## src/rtl/word_byte_serializer_pkg.sv

```systemverilog
// Shared constants and state encoding
// for the word-to-byte serializer.
package word_byte_serializer_pkg;

   localparam int BYTE_W = 8;
   localparam int BYTES  = 4;
   localparam int WORD_W = BYTE_W * BYTES;
   localparam int IDX_W  = $clog2(BYTES);

   typedef enum logic {
      IDLE = 1'b0,
      SEND = 1'b1
   } state_t;

endpackage

```

## src/rtl/word_byte_select.sv

```systemverilog
// Combinational byte picker; index 0
// selects the most-significant byte.
module word_byte_select
   import word_byte_serializer_pkg::*;
(
   input  logic [WORD_W-1:0] word,
   input  logic [IDX_W-1:0]  idx,
   output logic [BYTE_W-1:0] sel
);

   always_comb begin
      sel = '0;
      for (int i = 0; i < BYTES; i++) begin
         if (idx == IDX_W'(i)) begin
            sel = word[(BYTES-1-i)*BYTE_W +: BYTE_W];
         end
      end
   end

endmodule

```

## src/rtl/word_byte_serializer.sv

```systemverilog
// Splits a 32-bit word into four bytes,
// MSB first, with per-byte handshakes.
module word_byte_serializer
   import word_byte_serializer_pkg::*;
(
   input  logic              clk,
   input  logic              reset,
   input  logic              in_valid,
   output logic              in_ready,
   input  logic [WORD_W-1:0] in_data,
   output logic              out_valid,
   input  logic              out_ready,
   output logic [BYTE_W-1:0] out_data,
   output logic              out_last,
   output logic [IDX_W-1:0]  out_idx
);

   state_t             state_q, state_d;
   logic [WORD_W-1:0]  word_q, word_d;
   logic [IDX_W-1:0]   idx_q, idx_d;
   logic               last_idx;
   logic               in_fire;
   logic               out_fire;

   assign last_idx  = (idx_q == IDX_W'(BYTES-1));
   assign out_valid = (state_q == SEND);
   assign out_fire  = out_valid & out_ready;
   assign out_last  = out_valid & last_idx;
   assign out_idx   = idx_q;

   // Last-byte pass-through keeps words
   // back-to-back with no bubble.
   assign in_ready = ~reset &
      ((state_q == IDLE) | (out_fire & last_idx));
   assign in_fire  = in_valid & in_ready;

   word_byte_select u_sel (
      .word (word_q),
      .idx  (idx_q),
      .sel  (out_data)
   );

   always_comb begin
      state_d = state_q;
      word_d  = word_q;
      idx_d   = idx_q;
      unique case (state_q)
         IDLE: begin
            if (in_fire) begin
               word_d  = in_data;
               idx_d   = '0;
               state_d = SEND;
            end
         end
         SEND: begin
            if (out_fire) begin
               if (!last_idx) begin
                  idx_d = idx_q + IDX_W'(1);
               end else if (in_fire) begin
                  word_d = in_data;
                  idx_d  = '0;
               end else begin
                  idx_d   = '0;
                  state_d = IDLE;
               end
            end
         end
         default: state_d = IDLE;
      endcase
   end

   always_ff @(posedge clk) begin
      if (reset) begin
         state_q <= IDLE;
         word_q  <= '0;
         idx_q   <= '0;
      end else begin
         state_q <= state_d;
         word_q  <= word_d;
         idx_q   <= idx_d;
      end
   end

endmodule

```

## config.mk

```make
export PLATFORM = ihp-sg13g2
export DESIGN_NAME = word_byte_serializer
export DESIGN_NICKNAME = d
export VERILOG_FILES = /design/src/rtl/word_byte_serializer_pkg.sv /design/src/rtl/word_byte_select.sv /design/src/rtl/word_byte_serializer.sv
export SDC_FILE = /design/constraint.sdc
export NUM_CORES = 1
export LEC_CHECK = 0
export BUFFER_PORTS_ARGS = -buffer_cell sg13g2_buf_1
export CORE_MARGIN = 20
export CORE_UTILIZATION = 59
export DETAILED_ROUTE_END_ITERATION = 8
export PLACE_DENSITY = 0.87
export SYNTH_ARGS = -nofsm -noshare
export SYNTH_HDL_FRONTEND = slang
export SYNTH_SLANG_ARGS = --single-unit
```

## constraint.sdc

```tcl
create_clock -name clk -period 2.3 [get_ports clk]
set_input_delay 0 -clock clk [delete_from_list [all_inputs] [get_ports clk]]
set_output_delay 0 -clock clk [all_outputs]
set_load 0.02 [all_outputs]
```

==> impl_metrics.py <==
metrics = {
    "sta": {
        "finClkSkew_ps": 3.758,
        "max_slew.worst_pin.slew_ps": 340.4,
        "fmax_mhz": 690.7,
        "min_period_ps": 1448,
        "post-route-period-util": 0.6295,
        "finalHoldViolations": 0,
        "slew_violations": 0,
        "drv_fanout": 0,
        "post-route-worst-setup-slack_ps": 852.2,
        "slew_headroom": 0.8642,
        "setup_tns_ps": 0,
        "setup_violations": 0,
        "rsz0062_at_grt": "no",
    },
    "power": {
        "switchingPower_w": 0.0002261,
        "p_leak_nw": 91.23,
        "ir_drop_mv": 2.437,
        "swShare": 0.1725,
        "pwr-share-seq": 0.668,
        "clkPwrFrac": 0.225,
        "p_per_area_nw_per_um2": 296.1,
        "p_int_w": 0.001085,
        "p_comb_frac": 0.107,
    },
    "synthesis": {
        "ys_types": 20,
        "synthTopCellsByArea": "dfrbpq_1 48%, nand3b_1 12%, a21o_1 11%",
        "synth_seq_cells": 35,
        "ys_seq_area_frac": 0.4812,
        "synth_ff_type": "dfrbpq_1",
        "synthTopCellsByCount": "35 x a21oi_1, 35 x dfrbpq_1, 33 x nand3b_1, 32 x a21o_1, 13 x buf_1",
        "syn_inst": 182,
        "syn_area_um2": 3563,
        "yosys.area.top_type": "dfrbpq_1",
        "yosys.area.top_type_share": 0.4812,
        "ys.warnings.count": 1,
        "syn_avg_cell_area_um2": 19.58,
    },
    "grt": {
        "track_usage": 0.07192,
        "grt_max_degree": 9,
        "grt_pass1_wl_um": 10860,
        "grt_pass1_vias": 1680,
        "overflow": 0,
        "antenna_found_initial": 0,
    },
    "floorplanning": {
        "io_pins": 49,
        "start_util": 0.6420,
        "row_count": 19,
        "nWellTaps": 0,
        "core_um2": 5550,
        "fp.dieH_um": 117.7,
        "die_w_um": 117.7,
        "dieArea_um2": 13860,
    },
    "cells_and_area": {
        "multi_input_area_um2": 1588,
        "fillers": 236,
        "ff_latch_area_um2": 1715,
        "areaGrowthSynthToFinish_pct": 24.24,
        "n_antenna_cell": 0,
        "drive_gt1_frac": 0.03425,
        "fin_nets": 325,
    },
    "flow_run": {
        "drv_cap": 0,
    },
    "route": {
        "drt_iter0_drc": 56,
        "routed_wl_um": 7041,
        "viasPerCell": 5.685,
        "via_count": 1660,
        "drtAntennaViolNets": 0,
        "post-route-drc-count": 0,
        "drt_pass1_iterations": 4,
        "wl_per_cell_um": 24.11,
    },
    "cts": {
        "root_buffer": "buf_4",
        "insertion_delay_ps": 230,
        "cts_max_level": 3,
        "clk_pin_slew_ps": 40,
        "clock-sinks": 35,
        "cts_setup_buffers": 0,
        "cts_tree": "done",
        "cts_buffer_depth": 2,
        "numCtsBuffers": 9,
    },
    "setup_path": {
        "cp-start-kind": "flip-flop",
        "rr_startpoint": "out_idx[0]",
        "cp_common_cell": "buf_1",
        "cp.required_ps": 2410,
        "path_buf_inv": 3,
        "crit_type": "flip-flop to flip-flop",
        "r2r_slack_ps": 850,
        "crit_end": "word_q[8]",
        "cp_max_fo": 8,
        "worstPathCellList": "buf_1 -> nand3_1 -> buf_1 -> buf_1 -> a21oi_1 -> a21o_1",
        "worstPathArrival_ps": 1560,
        "endpoint_kind": "flip-flop",
        "r2r_end": "word_q[8]",
        "cp_slowest_cell": "nand3_1",
        "ff2ff_path_depth": 6,
        "crit_family": "buffers and inverters",
        "max_stage_delay_ps": 310,
        "cp.depth": 6,
        "startpoint": "out_idx[0]",
    },
    "min_path": {
        "hold_start": "in_data[28]",
        "hold_class": "input pin to flip-flop",
    },
    "placed_design": {
        "hpwlAfterDp_um": 5450,
        "gp_congestion": 0.5147,
        "port_buffers": 48,
        "dp_slack_ps": 913.2,
    },
    "status": {
        "status": "finished, final reports clean",
    },
}
## worst reg2reg max path: cells and delay by family, from the launching register on
kind / cells / stage delay [ps]
AND/OR/NAND/NOR: 1 / 310
flip-flops: 1 / 190
buffers and inverters: 3 / 620
AO/OA/AOI/OAI: 2 / 210
## routing by layer
layer | track usage | wire [um] | share of wire | up-vias
Metal5 | 0 | 0 | 0 | -
Metal4 | 0.006485 | 307 | 0.044 | 0
Metal3 | 0.1009 | 2774 | 0.39 | 46
Metal2 | 0.1932 | 3959 | 0.56 | 723
Metal1 | - | - | - | 891
## cell families (layout without fill, tap and decap cells)
kind of cell	Yosys count	count (layout)	synth area share
compound gates	69	69	0.2098
simple gates	45	45	0.1502
flops	35	35	0.4812
buf+inv	24	100	0.07128
mux	8	8	0.08554
other cells	1	35	0.002037
## through the flow
step / cells / utilization / power (W) / cell area (um2) / hold WS, ps
3_5_place_dp: 268 / 0.7398 / 0.001013 / 4106 / 211.2
4_1_cts: 288 / 0.7859 / 0.001312 / 4362 / 0.3424
6_report: 292 / 0.7976 / 0.001311 / 4427 / 4.664
5_1_grt: 292 / 0.7976 / 0.001356 / 4427 / 2.056
2_1_floorplan: 216 / - / 0.0009781 / 3810 / 121.4
3_3_place_gp: 268 / 0.7398 / 0.001010 / 4106 / 206.4
## worst min-delay path by stage
| stage | end | slack (ps) | cells past startpoint |
|---|---|---|---|
| after floorplan | out_idx[0] | 120 | 2 |
| after global placement | out_valid | 210 | 2 |
| after detailed placement | out_valid | 210 | 2 |
| after CTS | word_q[26] | 0.3 | 4 |
| after global routing | word_q[14] | 2 | 4 |
| final | word_q[28] | 5 | 4 |
## power groups by stage
stage	combinational, W	sequential (W)	clock (W)
finish	0.000140	0.000876	0.000295
global route	0.000153	0.000877	0.000326
CTS	0.000135	0.000876	0.000301
detailed placement	0.000128	0.000885	0
global placement	0.000125	0.000884	0
floorplan	0.0000966	0.000881	0
## cells in the final DEF, fill, tap and decap left out
cell type / n
inv_1: 6
nand3b_1: 33
dlygate4sd3_1: 10
nand2_1: 2
nor2b_1: 2
buf_1: 75
tiehi: 35
o21ai_1: 1
nor3_2: 1
and3_1: 1
buf_4: 9
dfrbpq_1: 35
a21oi_1: 35
a221oi_1: 1
nand3_1: 2
mux4_1: 8
a21o_1: 32
and4_1: 1
nor2_1: 3
## what timing repair did
| action | in CTS | in global routing |
|---|---|---|
| gates resized for setup | 0 | 0 |
| hold buffers | 6 | 4 |
| endpoints found under the hold margin | 6 | 4 |
## final cells by class
type                       instances  share of cell area
clock buffer                       9             0.02951
clock inverter                     5            0.006148
inverter                           1            0.001230
multi-input combinational        122              0.3586
sequential                        35              0.3873
tie                               35             0.05738
timing repair buffer              85              0.1598
## flip-flops by register name, indices dropped and copies added (netlist names)
register   count
out_valid      1
word_q        32
out_idx        2
Note: power is estimated with default switching activity, not from simulation.
